<file path="src/rtl/jam_pkg.sv">
// Shared types and default sizing for the job-assignment cost table.
package jam_pkg;
  typedef enum logic {LOAD = 1'b0, SERVE = 1'b1} state_t;

  localparam int N_WORKERS_DEF = 8;
  localparam int COST_W_DEF    = 7;
  localparam int IDX_W         = $clog2(N_WORKERS_DEF);
  localparam int CNT_W         = $clog2(N_WORKERS_DEF * N_WORKERS_DEF) + 1;
  localparam int SUM_W         = COST_W_DEF + 2 * IDX_W;
endpackage

</file>
<file path="src/rtl/jam_cost_ram.sv">
// Cost storage: one synchronous write port, one asynchronous read port, no reset.
module jam_cost_ram #(
  parameter int DEPTH = 64,
  parameter int AW    = 6,
  parameter int DW    = 7
) (
  input  logic          CLK,
  input  logic          i_we,
  input  logic [AW-1:0] i_waddr,
  input  logic [DW-1:0] i_wdata,
  input  logic [AW-1:0] i_raddr,
  output logic [DW-1:0] o_rdata
);
  logic [DW-1:0] r_mem [DEPTH];

  always_ff @(posedge CLK) begin
    if (i_we) r_mem[i_waddr] <= i_wdata;
  end

  assign o_rdata = r_mem[i_raddr];
endmodule

</file>
<file path="src/rtl/jam_cost_table.sv">
// Loads an N x N cost matrix row-major over valid/ready, then serves Cost[W][J] combinationally.
// Optional running sum of loaded entries is built when JAM_COST_SUM_EN is defined.
module jam_cost_table
  import jam_pkg::*;
#(
  parameter int N_WORKERS = N_WORKERS_DEF,
  parameter int COST_W    = COST_W_DEF,
  localparam int IW       = $clog2(N_WORKERS),
  localparam int CW       = $clog2(N_WORKERS * N_WORKERS) + 1,
  localparam int SW       = COST_W + 2 * IW,
  localparam int DEPTH    = N_WORKERS * N_WORKERS
) (
  input  logic              CLK,
  input  logic              RST,
  input  logic              in_valid,
  output logic              in_ready,
  input  logic [COST_W-1:0] in_data,
  input  logic              clear,
  output logic              tbl_ready,
  input  logic [IW-1:0]     W,
  input  logic [IW-1:0]     J,
  output logic [COST_W-1:0] Cost,
  output logic [SW-1:0]     cost_sum
);
  state_t            r_state;
  logic [CW-1:0]     r_addr;
  logic              w_accept;
  logic              w_last;
  logic [COST_W-1:0] w_rd;

  // clear wins over a same-cycle beat: no handshake, no write
  assign in_ready  = (r_state == LOAD) & ~clear;
  assign w_accept  = in_valid & in_ready;
  assign w_last    = (r_addr == CW'(DEPTH - 1));
  assign tbl_ready = (r_state == SERVE);

  always_ff @(posedge CLK or posedge RST) begin
    if (RST) begin
      r_state <= LOAD;
      r_addr  <= '0;
    end else if (clear) begin
      r_state <= LOAD;
      r_addr  <= '0;
    end else if (w_accept) begin
      r_addr <= r_addr + 1'b1;
      if (w_last) r_state <= SERVE;
    end
  end

  jam_cost_ram #(.DEPTH(DEPTH), .AW(2 * IW), .DW(COST_W)) u_ram (
    .CLK    (CLK),
    .i_we   (w_accept),
    .i_waddr(r_addr[2*IW-1:0]),
    .i_wdata(in_data),
    .i_raddr({W, J}),
    .o_rdata(w_rd)
  );

  assign Cost = tbl_ready ? w_rd : '0;

`ifdef JAM_COST_SUM_EN
  logic [SW-1:0] r_sum;

  always_ff @(posedge CLK or posedge RST) begin
    if (RST)           r_sum <= '0;
    else if (clear)    r_sum <= '0;
    else if (w_accept) r_sum <= r_sum + SW'(in_data);
  end

  assign cost_sum = r_sum;
`else
  assign cost_sum = '0;
`endif
endmodule

</file>
<file path="config.mk">
export PLATFORM = asap7
export DESIGN_NAME = jam_cost_table
export DESIGN_NICKNAME = d
export VERILOG_FILES = /design/src/rtl/jam_pkg.sv /design/src/rtl/jam_cost_ram.sv /design/src/rtl/jam_cost_table.sv
export SDC_FILE = /design/constraint.sdc
export NUM_CORES = 1
export LEC_CHECK = 0
export ABC_AREA = 1
export BUFFER_PORTS_ARGS = -buffer_cell BUFx2_ASAP7_75t_R
export CELL_PAD_IN_SITES_DETAIL_PLACEMENT = 1
export CELL_PAD_IN_SITES_GLOBAL_PLACEMENT = 2
export CORE_MARGIN = 1
export CORE_UTILIZATION = 39
export CORNER = TC
export CTS_CLUSTER_DIAMETER = 8
export DETAILED_ROUTE_END_ITERATION = 8
export HOLD_SLACK_MARGIN = 3.0
export PLACE_DENSITY = 0.82
export SLEW_MARGIN = 25
export SYNTH_ARGS = -nofsm -noshare
export SYNTH_HDL_FRONTEND = slang
export SYNTH_SLANG_ARGS = --single-unit
export TNS_END_PERCENT = 5
</file>
<file path="constraint.sdc">
# times in ps, capacitances in fF
create_clock -name CLK -period 340 [get_ports CLK]
set_input_delay 68 -clock CLK [delete_from_list [all_inputs] [get_ports CLK]]
set_output_delay 68 -clock CLK [all_outputs]
set_load 2 [all_outputs]
</file>
<file path="asap7_excerpts/config.mk">
# Some lines of asap7/config.mk
# A value set with ?= is a default, which the design's own settings replace.
export DONT_USE_CELLS          = *x1p*_ASAP7* *xp*_ASAP7*
export DONT_USE_CELLS          += SDF* ICG*
export MIN_ROUTING_LAYER       ?= M2
export MIN_CLK_ROUTING_LAYER   ?= M4
export MAX_ROUTING_LAYER       ?= M7
</file>
<file path="asap7_excerpts/tech.lef">
# Some lines of asap7/lef/asap7_tech_1x_201209.lef
LAYER M2
  TYPE ROUTING ;
  DIRECTION HORIZONTAL ;
  WIDTH 0.018 ;
  PITCH 0.045 0.036 ;
END M2
LAYER M3
  TYPE ROUTING ;
  DIRECTION VERTICAL ;
  PITCH 0.036 ;
  WIDTH 0.018 ;
END M3
LAYER M4
  TYPE ROUTING ;
  DIRECTION HORIZONTAL ;
  PITCH 0.048 ;
  WIDTH 0.024 ;
END M4
LAYER M5
  TYPE ROUTING ;
  DIRECTION VERTICAL ;
  PITCH 0.048 ;
  WIDTH 0.024 ;
END M5
LAYER M6
  TYPE ROUTING ;
  DIRECTION HORIZONTAL ;
  PITCH 0.064 ;
  WIDTH 0.032 ;
END M6
LAYER M7
  TYPE ROUTING ;
  DIRECTION VERTICAL ;
  PITCH 0.064 ;
  WIDTH 0.032 ;
  TYPE ROUTING ;
  DIRECTION VERTICAL ;
END M7
# Some lines of asap7/lef/asap7sc7p5t_28_R_1x_220121a.lef
SITE asap7sc7p5t
  CLASS CORE ;
  SIZE 0.054 BY 0.270 ;
END asap7sc7p5t
</file>
<file path="asap7_excerpts/setRC.tcl">
# Some lines of asap7/setRC.tcl
# Resistance in kohm and capacitance in fF, per um of wire. Final timing uses extracted values instead.
set_layer_rc -layer M2 -resistance 4.62311E-02 -capacitance 1.84542E-01
set_layer_rc -layer M3 -resistance 3.63251E-02 -capacitance 1.53955E-01
set_layer_rc -layer M4 -resistance 2.03083E-02 -capacitance 1.89434E-01
set_layer_rc -layer M5 -resistance 1.93005E-02 -capacitance 1.71593E-01
set_layer_rc -layer M6 -resistance 1.18619E-02 -capacitance 1.76146E-01
set_layer_rc -layer M7 -resistance 1.25311E-02 -capacitance 1.47030E-01
set_wire_rc -signal -resistance 3.23151E-02 -capacitance 1.73323E-01
set_wire_rc -clock -resistance 5.13971E-02 -capacitance 1.44549E-01
</file>
<file path="asap7_excerpts/cells.lib">
/* Parts of the Liberty data used for synthesis and timing (excerpt, values as in the source).
   Cells: for some kinds of gate, the type with the most total area after synthesis (run 1). Some
   cells of the worst setup path after layout (run 1) are included. Some of that path's arcs have
   their delay table, with only the index points near the path's slews and loads. Where several
   tables fit an arc's edges, the slowest sets its delay; tables that set no delay on this path are
   left out. All files have the units and conditions of the first. Everything else is left out. */
/* asap7/lib/NLDM/asap7sc7p5t_AO_RVT_TT_nldm_211120.lib.gz */
library (asap7sc7p5t_AO_RVT_TT_nldm_211120) {
  delay_model : table_lookup;
  capacitive_load_unit (1,ff);
  leakage_power_unit : "1pW";
  time_unit : "1ps";
  voltage_unit : "1V";
  nom_temperature : 25;
  nom_voltage : 0.7;
  operating_conditions (PVT_0P7V_25C) {
    process : 1;
    temperature : 25;
    voltage : 0.7;
  }
  lu_table_template (delay_template_7x7_x1) {
    variable_1 : input_net_transition;
    variable_2 : total_output_net_capacitance;
  }
  cell (AOI21x1_ASAP7_75t_R) {
    area : 0.11664;
    leakage_power () {
      value : 126.959;
    }
    pin (Y) {
      direction : output;
      function : "(!A1 * !B) + (!A2 * !B)";
      timing () {
        related_pin : "A1";
        timing_sense : negative_unate;
        timing_type : combinational;
        cell_rise (delay_template_7x7_x1) {
          index_1 ("10, 20, 40, 80, 160, 320");
          index_2 ("0.36, 0.72, 1.44, 2.88, 5.76");
          values ( \
            "9.4793, 11.0027, 13.9756, 19.7324, 31.0021", \
            "11.3523, 13.1862, 16.4899, 22.2574, 33.635", \
            "14.0244, 16.2676, 20.1967, 27.066, 38.7575", \
            "17.652, 20.5983, 25.655, 34.1031, 48.176", \
            "22.6712, 26.352, 33.1994, 44.1674, 61.6613", \
            "30.0148, 35.0415, 43.6457, 58.3242, 81.2766" \
          );
        }
      }
      timing () {
        related_pin : "A2";
        timing_sense : negative_unate;
        timing_type : combinational;
        cell_rise (delay_template_7x7_x1) {
          index_1 ("20, 40, 80");
          index_2 ("0.72, 1.44, 2.88");
          values ( \
            "14.1163, 17.1697, 22.8172", \
            "17.6764, 21.3561, 27.8388", \
            "22.7222, 27.3163, 35.4464" \
          );
        }
      }
    }
    pin (A1) {
      direction : input;
      capacitance : 1.11252;
    }
    pin (A2) {
      direction : input;
      capacitance : 0.963289;
    }
    pin (B) {
      direction : input;
      capacitance : 1.13437;
    }
  }
}
/* asap7/lib/NLDM/asap7sc7p5t_INVBUF_RVT_TT_nldm_220122.lib.gz */
library (asap7sc7p5t_INVBUF_RVT_TT_nldm_211120) {
  lu_table_template (delay_template_7x7_x1) {
    variable_1 : input_net_transition;
    variable_2 : total_output_net_capacitance;
  }
  cell (BUFx24_ASAP7_75t_R) {
    area : 0.4374;
    pin (Y) {
      direction : output;
      function : "A";
      timing () {
        related_pin : "A";
        timing_sense : positive_unate;
        timing_type : combinational;
        cell_fall (delay_template_7x7_x1) {
          index_1 ("10, 20, 40");
          index_2 ("23.04, 46.08");
          values ( \
            "29.5122, 34.6494", \
            "33.0749, 38.2496", \
            "40.3835, 45.5676" \
          );
        }
      }
    }
    pin (A) {
      direction : input;
      capacitance : 2.35026;
    }
  }
  cell (BUFx3_ASAP7_75t_R) {
    area : 0.08748;
    pin (Y) {
      direction : output;
      function : "A";
      timing () {
        related_pin : "A";
        timing_sense : positive_unate;
        timing_type : combinational;
        cell_rise (delay_template_7x7_x1) {
          index_1 ("20, 40");
          index_2 ("1.44, 2.88");
          values ( \
            "20.3993, 22.7706", \
            "25.6271, 28.069" \
          );
        }
      }
    }
    pin (A) {
      direction : input;
      capacitance : 0.62959;
    }
  }
  cell (INVx11_ASAP7_75t_R) {
    area : 0.18954;
    pin (Y) {
      direction : output;
      function : "!A";
      timing () {
        related_pin : "A";
        timing_sense : negative_unate;
        timing_type : combinational;
        cell_fall (delay_template_7x7_x1) {
          index_1 ("20, 40");
          index_2 ("5.76, 11.52, 23.04");
          values ( \
            "9.15879, 11.9788, 16.2305", \
            "11.8262, 15.628, 21.5337" \
          );
        }
      }
    }
    pin (A) {
      direction : input;
      capacitance : 6.33283;
    }
  }
}
/* asap7/lib/NLDM/asap7sc7p5t_OA_RVT_TT_nldm_211120.lib.gz */
library (asap7sc7p5t_OA_RVT_TT_nldm_211120) {
  lu_table_template (delay_template_7x7_x1) {
    variable_1 : input_net_transition;
    variable_2 : total_output_net_capacitance;
  }
  cell (OAI21x1_ASAP7_75t_R) {
    area : 0.11664;
    leakage_power () {
      value : 140.085;
    }
    pin (Y) {
      direction : output;
      function : "(!A1 * !A2) + (!B)";
      timing () {
        related_pin : "B";
        timing_sense : negative_unate;
        timing_type : combinational;
        when : "(!A1 * A2)";
        cell_fall (delay_template_7x7_x1) {
          index_1 ("20, 40");
          index_2 ("1.44, 2.88");
          values ( \
            "15.0063, 19.373", \
            "19.4435, 25.0625" \
          );
        }
      }
    }
    pin (A1) {
      direction : input;
      capacitance : 1.1124;
    }
    pin (A2) {
      direction : input;
      capacitance : 0.952497;
    }
    pin (B) {
      direction : input;
      capacitance : 1.25069;
    }
  }
}
/* asap7/lib/NLDM/asap7sc7p5t_SEQ_RVT_TT_nldm_220123.lib */
library (asap7sc7p5t_SEQ_RVT_TT_nldm_220123) {
  cell (DFFHQNx1_ASAP7_75t_R) {
    area : 0.2916;
    leakage_power () {
      value : 229.737;
    }
    pin (QN) {
      direction : output;
      function : "IQN";
    }
    pin (CLK) {
      direction : input;
      capacitance : 0.474736;
    }
    pin (D) {
      direction : input;
      capacitance : 0.558822;
    }
    ff (IQN,IQNN) {
      clocked_on : "CLK";
      next_state : "!D";
    }
  }
}
/* asap7/lib/NLDM/asap7sc7p5t_SIMPLE_RVT_TT_nldm_211120.lib.gz */
library (asap7sc7p5t_SIMPLE_RVT_TT_nldm_211120) {
  cell (NAND2x1_ASAP7_75t_R) {
    area : 0.08748;
    leakage_power () {
      value : 91.2355;
    }
    pin (Y) {
      direction : output;
      function : "(!A) + (!B)";
    }
    pin (A) {
      direction : input;
      capacitance : 0.990183;
    }
    pin (B) {
      direction : input;
      capacitance : 0.990331;
    }
  }
  cell (NOR2x1_ASAP7_75t_R) {
    area : 0.08748;
    leakage_power () {
      value : 82.0628;
    }
    pin (Y) {
      direction : output;
      function : "(!A * !B)";
    }
    pin (A) {
      direction : input;
      capacitance : 1.00136;
    }
    pin (B) {
      direction : input;
      capacitance : 1.01718;
    }
  }
}
</file>
# The excerpt's cells in the synthesized netlist (run 1)
[synth_cells_by_type]
columns = ["cell_type", "count", "total_area_um2"]
rows = [
  ["DFFHQNx1", 448, 130.637],
  ["NOR2x1", 489, 42.778],
  ["AOI21x1", 271, 31.609],
  ["NAND2x1", 350, 30.618],
  ["OAI21x1", 187, 21.812],
  ["BUFx3", 35, 3.062],
  ["types not in the excerpt (25)", 841, 78.440],
  ["total", 2621, 338.956],
]

# Worst setup path after layout (run 1), arc by arc
# With extracted wires. A load is pins plus wire; the timer also models wire resistance, so a delay can differ from the table's value at that load.
[layout_path_start]
kind = "input to output"
port_arrival_ps = 68.0
[layout_path_arcs]
columns = ["cell_type", "pins", "edge_in_out", "input_wire_delay_ps", "input_slew_ps", "load_cap_fF", "arc_delay_ps"]
rows = [
  ["BUFx8", "A to Y", "rise to rise", 0.1, 0.2, 10.19, 23.0],
  ["INVx11", "A to Y", "rise to fall", 2.4, 21.5, 16.79, 12.6],
  ["BUFx24", "A to Y", "fall to fall", 4.9, 23.7, 42.67, 31.9],
  ["AOI21x1", "A1 to Y", "fall to rise", 24.5, 81.6, 1.30, 24.8],
  ["OAI21x1", "B to Y", "rise to fall", 0.1, 32.8, 1.83, 19.1],
  ["AOI21x1", "A2 to Y", "fall to rise", 0.4, 27.4, 2.16, 21.6],
  ["OAI21x1", "A2 to Y", "rise to fall", 0.4, 27.9, 2.23, 17.2],
  ["AOI21x1", "A2 to Y", "fall to rise", 0.6, 28.4, 1.16, 17.6],
  ["OAI21x1", "A2 to Y", "rise to fall", 0.1, 19.9, 1.40, 13.3],
  ["AOI21x1", "A1 to Y", "fall to rise", 0.2, 27.0, 2.64, 22.6],
  ["BUFx3", "A to Y", "rise to rise", 1.0, 32.0, 2.33, 24.9],
]
[layout_capture]
t_arrival_ps = 331.6
t_required_ps = 272.0
slack_ps = -59.6

==> metrics.md, run 1 <==
| Metric | Value |
|---|---|
| Dpl ws | -45.25 ps |
| Vias | 21920 |
| Synth top area cells | DFFHQNx1 39%, NOR2x1 13%, AOI21x1 9.3% |
| Root buf cell | BUFx8 |
| Total Wirelength | 7762 µm |
| Largest net degree at the start of global routing | 41 |
| Dpl hpwl | 5469 µm |
| Gpl congestion | 0.5734 |
| GRT overflow | 0 |
| TritonCTS Sinks | 456 |
| Required time of the critical path | 272 ps |
| Synthesized instance count | 2621 |
| Hold/Removal Path Class | in2reg |
| Post-layout net count | 2636 |
| Main synth FF type | DFFHQNx1 |
| Worst EP arrival | 332 ps |
| Fin. Hold Viols | 0 |
| Synth warnings | 1 |
| Clock Latency Late Sink | 91 ps |
| IO Pins | 39 |
| # DRC | 0 |
| Critical Path Source Type | input port |
| Slowest-stage cell, CP | BUFx24 |
| Initial core utilization | 39.50% |
| Syn_area_per_cell | 0.1293 µm² |
| Crit path max fanout | 37 |
| Die Y | 31.48 µm |
| Clock slew at reported path FFs | 15 ps |
| Core box area | 858.2 µm² |
| Clock Skew | 8.315 ps |
| FF+latch count, synth | 456 |
| CP Class | in2out |
| Via density per instance | 7.524 |
| Commonest cells in the synthesized netlist | 489 x NOR2x1, 448 x DFFHQNx1, 350 x NAND2x1, 271 x AOI21x1, 248 x AO21x1 |
| Mapped cell area | 339.0 µm² |
| FFs w/ async S/R, synth | 1.754% |
| Minimum clock period | 399.6 ps |
| Buffers on Ports | 25 |
| Die width | 31.48 µm |
| Worst Setup End Kind | output port |
| Final WS setup | -59.57 ps |
| GRT Total Usage | 9.304% |
| Vias in the first global route | 20710 |
| Outcome | complete, but fails checks |
| First-pass GRT wire length | 11810 µm |
| Fin crit share | 117.5% |
| Area fraction of the dominant cell type after synthesis | 38.54% |
| CP peak stage delay | 32 ps |
| Post-synth top area cell | DFFHQNx1 |
| Clock buffer count from CTS | 35 |
| Longest Clk Path Bufs | 3 |
| Cell Chain, Critical Path | BUFx8 > INVx11 > BUFx24 > AOI21x1 > OAI21x1 > AOI21x1 > OAI21x1 > AOI21x1 > OAI21x1 > AOI21x1 > BUFx3 |
| CTS tree | built |
| H-tree depth | 2 |
| ANT nets after route | 0 |
| TritonRoute pass-1 iters | 3 |
| Full die area | 991.0 µm² |
| Power Density | 9688 nW/µm² |
| Worst Max-Slew Pin Slew | 147.8 ps |
| Max cap viols | 0 |
| 1st-iter DRT viols | 323 |
| # rows | 108 |
| Reg-to-reg slack, setup | 9 ps |
| Peak Freq | 2503 MHz |
| Worst slew margin | 53.80% |
| Library cells used by synthesis | 31 |
| Leak | 0.3276 µW |
| Most Frequent Cell on Critical Path | AOI21x1 |
| Ant. Diodes | 0 |
| Failing checks | negative setup slack |
| Hold Path Depth | 2 |
| Post-synthesis sequential area ratio | 39.44% |
| Max VDD drop | 4.519 mV |
| RSZ-0062 raised after global routing | true |
| Total power | 3527 µW |
| Final setup fails | 7 |
| Drt wl/cell | 2.664 µm |
| Register-to-Register Path Depth | 6 |
| Most numerous cell in the Yosys netlist | NOR2x1 |
| Area Growth Syn to Fin | 7.420% |
| Slew Viols, Final | 0 |
| Share of layout cells above drive strength 1 | 19.30% |
-- area by class of cell --
| class | count | area [µm²] |
|---|---|---|
| Clock buffer | 43 | 12.44 |
| Tap cell | 271 | 7.902 |
| Timing Repair Buffer | 177 | 21.08 |
| Multi-Input combinational cell | 1849 | 180.9 |
| Tie cell | 21 | 0.9185 |
| Inverter | 79 | 3.747 |
| Sequential cell | 456 | 133.7 |
| Fill cell | 5148 | 494.1 |
| Clock inverter | 18 | 3.441 |
-- repair_timing --
item | 4_1_cts | 5_1_grt
pin swaps | 9 | 12
setup endpoints to repair | 7 | 8
gates cloned | 0 | 1
resized for setup | 5 | 6
hold buffers | 2 | 0
endpoints found under the hold margin | 8 | 0
setup buffers | 1 | 0
-- layout by cell type, fill, tap and decap left out, types with 6 or more instances in the layout --
cell type and instances:
AO21x2 72, BUFx6f 62, INVx1 70, DFFHQNx1 448, NOR2x1 489, BUFx2 21
TIELOx1 13, DFFASRHQNx1 8, AND3x1 28, TIEHIx1 8, NAND2x1 350, OA21x2 147
NOR2x2 32, INVx2 6, OAI21x1 187, AND2x2 6, BUFx3 86, BUFx8 7
AOI21x1 271, BUFx24 6, AO21x1 248, BUFx16f 33
-- state kept, by name (all words and copies together) (netlist names) --
| name | count |
|---|---|
| r_addr | 7 |
| u_ram.r_mem | 448 |
| tbl_ready | 1 |
-- per-layer routing --
layer	global-route usage (%)	vias up	wire, µm
M7	0	-	0
M6	0	0	0
M5	1.162	0	111
M4	1.443	72	471
M3	19.24	797	3843
M2	23.17	12530	3336
M1	-	8523	-
-- worst paths after layout --
check | startpoint | end
worst max-delay path | J[0] | Cost[3]
worst min register to register | u_ram.r_mem[22][4] | u_ram.r_mem[22][4]
worst max register to register | r_addr[4] | u_ram.r_mem[58][3]
worst min-delay path | in_data[6] | u_ram.r_mem[51][6]
max in group asynchronous | RST | r_addr[4]
min in group asynchronous | RST | r_addr[6]
-- critical path: cells and delay by family --
family | cells | cell delay (ps)
buffers and inverters | 4 | 93
AOI/OAI and AO/OA | 7 | 136
-- cell families (layout without fill, tap and decap cells) --
family,count (synthesis),count (layout),share of synthesized area (%)
and+or+nand+nor,918,918,24.38
DFF,456,456,39.44
AOI/OAI and AO/OA,931,931,28.99
other,2,21,0.02581
buffers and inverters,314,317,7.166
-- through the flow --
step	hold WS (ps)	TNS (ps)	cells	util (%)	instance area [µm²]
floorplan	63.37	-2.046	2640	-	340.1
global placement	65.10	-310.3	2849	40.47	347.3
detailed placement	65.75	-390.0	2849	40.47	347.3
CTS	11.02	-282.9	2913	42.36	363.5
global route	10.13	-416.1	2914	42.43	364.1
finish	16.48	-392.3	2914	42.43	364.1
-- power breakdown --
group | total, µW | internal, µW | switching [µW]
Sequential | 1660 | 1630 | 27.2
Clock | 1480 | 811 | 666
Combinational | 393 | 146 | 247
No activity file was read; power rests on OpenSTA's default activity.
==> run 2, diff against run 1 <==
--- a/config.mk
+++ b/config.mk
@@ -14,8 +14,10 @@
 export CORNER = TC
 export CTS_CLUSTER_DIAMETER = 8
 export DETAILED_ROUTE_END_ITERATION = 8
+export GPL_TIMING_DRIVEN = 0
 export HOLD_SLACK_MARGIN = 3.0
 export PLACE_DENSITY = 0.82
+export REMOVE_ABC_BUFFERS = 1
 export SLEW_MARGIN = 25
 export SYNTH_ARGS = -nofsm -noshare
 export SYNTH_HDL_FRONTEND = slang
==> run 2 against run 1 <==
  * The flow still finishes with violations (negative setup slack)
  * Clock power is 9% higher
  * Largest power group unchanged
  * Highest routed layer unchanged
  * First-iteration DRC count up 3.1%
  * Flip-flop and latch count unchanged
  * Clock skew up 0.072 ps
  * Routed wire length increased by 8.1%
  * Largest cell class unchanged
  * Cell count decreased by 1.7%
  * Non-clock buffer count shrank 54
==> metrics.md, run 2 (same netlist as run 1, synthesis figures left out) <==
| Metric | Value |
|---|---|
| Worst EP arrival | 388 ps |
| GRT overflow | 0 |
| H-tree depth | 2 |
| IO Pins | 39 |
| 1st-iter DRT viols | 333 |
| Final setup fails | 73 |
| Peak Freq | 2194 MHz |
| # DRC | 0 |
| Total Wirelength | 8394 µm |
| Largest Register | u_ram.r_mem |
| Slew Viols, Final | 0 |
| First-pass GRT wire length | 12270 µm |
| Most frequent cells in the layout | 484 x NOR2x1, 448 x DFFHQNx1, 336 x NAND2x1 |
| Hold/Removal Path Class | in2reg |
| Layout fillers | 4991 |
| CP Class | in2out |
| Longest Clk Path Bufs | 3 |
| Switching Share | 25.83% |
| Buffers on Ports | 25 |
| # rows | 108 |
| Outcome | complete, but fails checks |
| Minimum clock period | 455.8 ps |
| Max reg flops | 448 |
| Clock buffer count from CTS | 36 |
| Combinational power share | 12.0% |
| Share of layout cells above drive strength 1 | 19.13% |
| Clock Skew | 8.387 ps |
| Register share of total power | 44.4% |
| Final std cells w/o fill | 2864 |
| Area Growth Syn to Fin | 10.27% |
| Ant. Diodes | 0 |
| Failing checks | negative setup slack |
| Max cap viols | 0 |
| Fin crit share | 134.1% |
| Gpl congestion | 0.5439 |
| Vias | 22450 |
| Post-layout net count | 2588 |
| Die width | 31.48 µm |
| Sw Pwr | 962.9 µW |
| Power Density | 9975 nW/µm² |
| Clock Power Share | 43.6% |
| Dpl hpwl | 4780 µm |
| RSZ-0062 raised after global routing | true |
| Leak | 0.3415 µW |
| Inst Count DP | 2727 |
| Fin. Hold Viols | 0 |
| Fin area | 373.8 µm² |
| Worst slew margin | 27.12% |
| Core box area | 858.2 µm² |
| DP Area | 338.5 µm² |
| Max VDD drop | 4.557 mV |
| Worst Setup End Kind | output port |
| Clock slew at reported path FFs | 17 ps |
| Clock Latency Late Sink | 92 ps |
| Die Y | 31.48 µm |
| Critical Path Source Type | input port |
| Via density per instance | 7.837 |
| TritonRoute pass-1 iters | 5 |
| ANT nets after route | 0 |
| Largest net degree at the start of global routing | 65 |
| Full die area | 991.0 µm² |
| Int Pwr | 2765 µW |
| Vias in the first global route | 20830 |
| GRT Total Usage | 9.853% |
| Root buf cell | BUFx8 |
| Drt wl/cell | 2.931 µm |
| CTS tree | built |
| TritonCTS Sinks | 456 |
| Final WS setup | -115.8 ps |
| Crit path max fanout | 47 |
| Required time of the critical path | 272 ps |
| Initial core utilization | 39.50% |
| Most common cell after layout, fill and taps aside | NOR2x1 |
| Worst Max-Slew Pin Slew | 233.2 ps |
run 2: changes by cell type in the layout (fill, tap and decap cells not counted), moves of 7 or more:
cell     change
BUFx3       -58
NAND2x1     -14
NAND2x2     +14
BUFx12f     +18
INVx6        +7
BUFx24      +14
BUFx2        -8
BUFx16f     +29
BUFx6f      -51
run 2: power groups by stage:
stage / registers (µW) / clock network (µW) / logic, µW
floorplan: 1700 / 0 / 253
global placement: 1700 / 0 / 495
detailed placement: 1710 / 0 / 378
CTS: 1660 / 1630 / 426
global route: 1660 / 1680 / 466
finish: 1660 / 1620 / 447
run 2: path summary, 6_finish.rpt:
| kind | endpoint | slack (ps) | cells after the start | from |
|---|---|---|---|---|
| hold / removal | u_ram.r_mem[17][6] | 11 | 2 | in_data[6] |
| setup / recovery | Cost[1] | -116 | 11 | J[1] |
| hold reg to reg | u_ram.r_mem[16][2] | 66 | 2 | u_ram.r_mem[16][2] |
| min in group asynchronous | tbl_ready | 16 | 3 | RST |
| max in group asynchronous | r_addr[0] | 298 | 3 | RST |
| setup reg to reg | u_ram.r_mem[48][2] | -34 | 5 | tbl_ready |
run 2: worst max-delay path, cell delays in order:
cell	delay (ps)
BUFx16f	17
BUFx3	26
BUFx24	33
AOI21x1	38
NAND2x1	15
AOI21x1	15
OAI21x1	16
AOI21x1	30
OAI21x1	18
AOI21x1	23
BUFx3	25
run 2: area by class of cell:
class / instances / area, µm² / area share, %
Clock inverter: 12 / 2.362 / 0.6319
Timing Repair inverter: 5 / 0.6415 / 0.1716
Sequential cell: 456 / 133.7 / 35.76
Timing Repair Buffer: 123 / 26.77 / 7.162
Tie cell: 21 / 0.9185 / 0.2458
Inverter: 79 / 4.666 / 1.248
Clock buffer: 48 / 14.62 / 3.913
Tap cell: 271 / 7.902 / 2.114
Multi-Input combinational cell: 1849 / 182.2 / 48.75
run 2: timing repair:
action,4_1_cts,5_1_grt
pin swaps,49,60
gates resized for setup,74,44
cloned,29,10
hold endpoints to repair,8,0
hold buffers,1,0
endpoints found under the setup margin,401,313
setup buffers,25,8
run 2: layer usage:
layer | global-route usage (%) | vias to the layer above | wire length, µm
M7 | 0 | - | 0
M1 | - | 8425 | -
M2 | 24.19 | 12980 | 3509
M5 | 1.223 | 0 | 117
M3 | 20.83 | 957 | 4192
M4 | 1.308 | 88 | 573
M6 | 0 | 0 | 0
run 2: stage by stage:
step | util (%) | total power (µW) | setup TNS [ps] | setup WS (ps) | hold slack, ps
after floorplan | - | 1956 | -10118 | -406.9 | 63.37
after global placement | 38.31 | 2199 | -50650 | -1907 | 65.10
after detailed placement | 39.44 | 2083 | -39668 | -291.5 | 65.49
after CTS | 42.85 | 3717 | -3090 | -98.31 | 10.99
after global routing | 43.55 | 3803 | -2919 | -113.8 | 5.243
final | 43.55 | 3728 | -2200 | -115.8 | 10.72
==> run 3, diff against run 2 <==
--- a/config.mk
+++ b/config.mk
@@ -16,7 +16,7 @@
 export DETAILED_ROUTE_END_ITERATION = 8
 export GPL_TIMING_DRIVEN = 0
 export HOLD_SLACK_MARGIN = 3.0
-export PLACE_DENSITY = 0.82
+export PLACE_DENSITY = 0.75
 export REMOVE_ABC_BUFFERS = 1
 export SLEW_MARGIN = 25
 export SYNTH_ARGS = -nofsm -noshare
==> run 3 against run 2 <==
  * The flow still finishes with violations (negative setup slack)
  * Global-route usage increased by 0.28 points
  * Maximum frequency is 4.1% higher
  * Via count is 0.47% lower
  * First-iteration DRC count shrank 14%
  * Clock skew increased by 0.17 ps
  * Combinational power is 3% higher
  * Die area stayed put
  * Critical path type unchanged
  * Count of clock-buffer cells in the layout did not move
  * Critical endpoint is now Cost[3]
  * Register-to-register slack better by 30 ps
  * Largest cell class unchanged
  * Clock power down 4%
  * Total power shrank 1.3%
==> metrics.md, run 3 (same netlist as run 1, synthesis figures left out) <==
| Metric | Value |
|---|---|
| Most frequent cells in the layout | 472 x NOR2x1, 448 x DFFHQNx1, 332 x NAND2x1 |
| Setup TNS | -647.2 ps |
| Dpl ws | -206.5 ps |
| Longest Clk Path Bufs | 3 |
| Drt wl/cell | 2.952 µm |
| # rows | 108 |
| H-tree depth | 2 |
| Fin crit share | 128.7% |
| # DRC | 0 |
| Max VDD drop | 3.963 mV |
| Most common cell after layout, fill and taps aside | NOR2x1 |
| M4 global-route usage | 1.593% |
| ANT nets after route | 0 |
| Worst Setup End Kind | output port |
| Worst Max-Slew Pin Slew | 241.4 ps |
| Worst slew margin | 24.55% |
| Slowest-stage cell, CP | NAND2x2 |
| TritonRoute pass-1 iters | 4 |
| Cell Chain, Critical Path | BUFx16f > BUFx24 > BUFx12f > BUFx24 > NAND2x2 > NAND2x1 > AOI21x1 > OAI21x1 > AOI21x1 > OAI21x1 > AOI21x1 > BUFx3 |
| GR Layer Usage M3 | 20.93% |
| 1st-iter DRT viols | 286 |
| Clock slew at reported path FFs | 14 ps |
| Worst hold slack | 12.30 ps |
| Die width | 31.48 µm |
| Total Wirelength | 8496 µm |
| Outcome | complete, but fails checks |
| GRT overflow | 0 |
| Post-layout util | 43.94% |
| CP Class | in2out |
| Largest Register | u_ram.r_mem |
| Clock buffer count from CTS | 37 |
| GR Util M2 | 25.13% |
| Buffers on Ports | 25 |
| CP top delay family | buffers and inverters |
| First-pass GRT wire length | 12520 µm |
| Area Growth Syn to Fin | 11.25% |
| Dpl hpwl | 4800 µm |
| CP Buf/Inv Count | 5 |
| Clock Skew | 8.561 ps |
| Critical Path Source Type | input port |
| Full die area | 991.0 µm² |
| IO Pins | 39 |
| Failing checks | negative setup slack |
| Largest net degree at the start of global routing | 65 |
| RSZ-0062 raised after global routing | true |
| Final WS setup | -97.74 ps |
| Layout fillers | 4989 |
| Peak Freq | 2284 MHz |
| Clock Latency Late Sink | 92 ps |
| Core box area | 858.2 µm² |
| Vias in the first global route | 20800 |
| Leak | 0.3463 µW |
| Share of layout cells above drive strength 1 | 20.37% |
| Ant. Diodes | 0 |
| GRT Total Usage | 10.13% |
| Reg-to-reg slack, setup | -4 ps |
| Fin. Hold Viols | 0 |
| Max cap viols | 0 |
| Most Frequent Cell on Critical Path | AOI21x1 |
| Via density per instance | 7.762 |
| TritonCTS Sinks | 456 |
| CTS tree | built |
| Crit path max fanout | 30 |
| Hold/Removal Path Class | in2reg |
| Vias | 22340 |
| Die Y | 31.48 µm |
| Required time of the critical path | 272 ps |
| CP peak stage delay | 31 ps |
| Worst EP arrival | 370 ps |
| Post-layout net count | 2598 |
| GRT busiest layer | M2 |
| Gpl congestion | 0.5479 |
| Fin area | 377.1 µm² |
| Power Density | 9757 nW/µm² |
| Initial core utilization | 39.50% |
| DP Area | 339.3 µm² |
| Slew Viols, Final | 0 |
| Minimum clock period | 437.7 ps |
| Final setup fails | 34 |
| Root buf cell | BUFx8 |
| Max reg flops | 448 |
-- run 3: report_power, final --
part	total, µW	switching, µW	internal, µW
logic	459	266	193
clock network	1560	667	895
registers	1660	26.9	1630
total	3680	960	2720
-- run 3: path summary, 6_finish.rpt --
kind	start	endpoint	cells after the start
worst max-delay path	J[0]	Cost[3]	12
worst min-delay path	in_data[3]	u_ram.r_mem[44][3]	2
worst max register to register	tbl_ready	u_ram.r_mem[21][3]	6
worst min register to register	u_ram.r_mem[16][2]	u_ram.r_mem[16][2]	2
max in group asynchronous	RST	r_addr[0]	3
min in group asynchronous	RST	r_addr[1]	3
-- run 3: timing repair --
| item | in CTS | in global routing |
|---|---|---|
| gates resized for setup | 110 | 55 |
| cloned | 38 | 2 |
| setup endpoints to repair | 400 | 262 |
| setup buffers | 27 | 15 |
| hold buffers | 1 | 0 |
| pin swaps | 51 | 77 |
| endpoints found under the hold margin | 8 | 0 |
-- run 3: final cells by class --
class                   count  area [µm²]  area share, %
inverters                  79       5.016          1.330
repair buffers            136       29.89          7.926
multi-input cells        1849       183.2          48.57
repair inverters            1      0.1458        0.03867
clock inverters            17       2.522         0.6689
flip-flops and latches    456       133.7          35.45
well taps                 271       7.902          2.096
tie cells                  21      0.9185         0.2436
clock buffers              48       13.87          3.677
-- run 3: layer usage --
| layer | wire, µm | vias to the layer above |
|---|---|---|
| M5 | 151 | 0 |
| M4 | 524 | 104 |
| M6 | 0 | 0 |
| M7 | 0 | - |
| M3 | 4185 | 822 |
| M1 | - | 8449 |
| M2 | 3635 | 12970 |
-- run 3: per-stage QoR --
stage               total power, µW  cells
floorplan                      1956   2405
global placement               2201   2701
detailed placement             2089   2729
CTS                            3684   2860
global route                   3763   2878
finish                         3679   2878
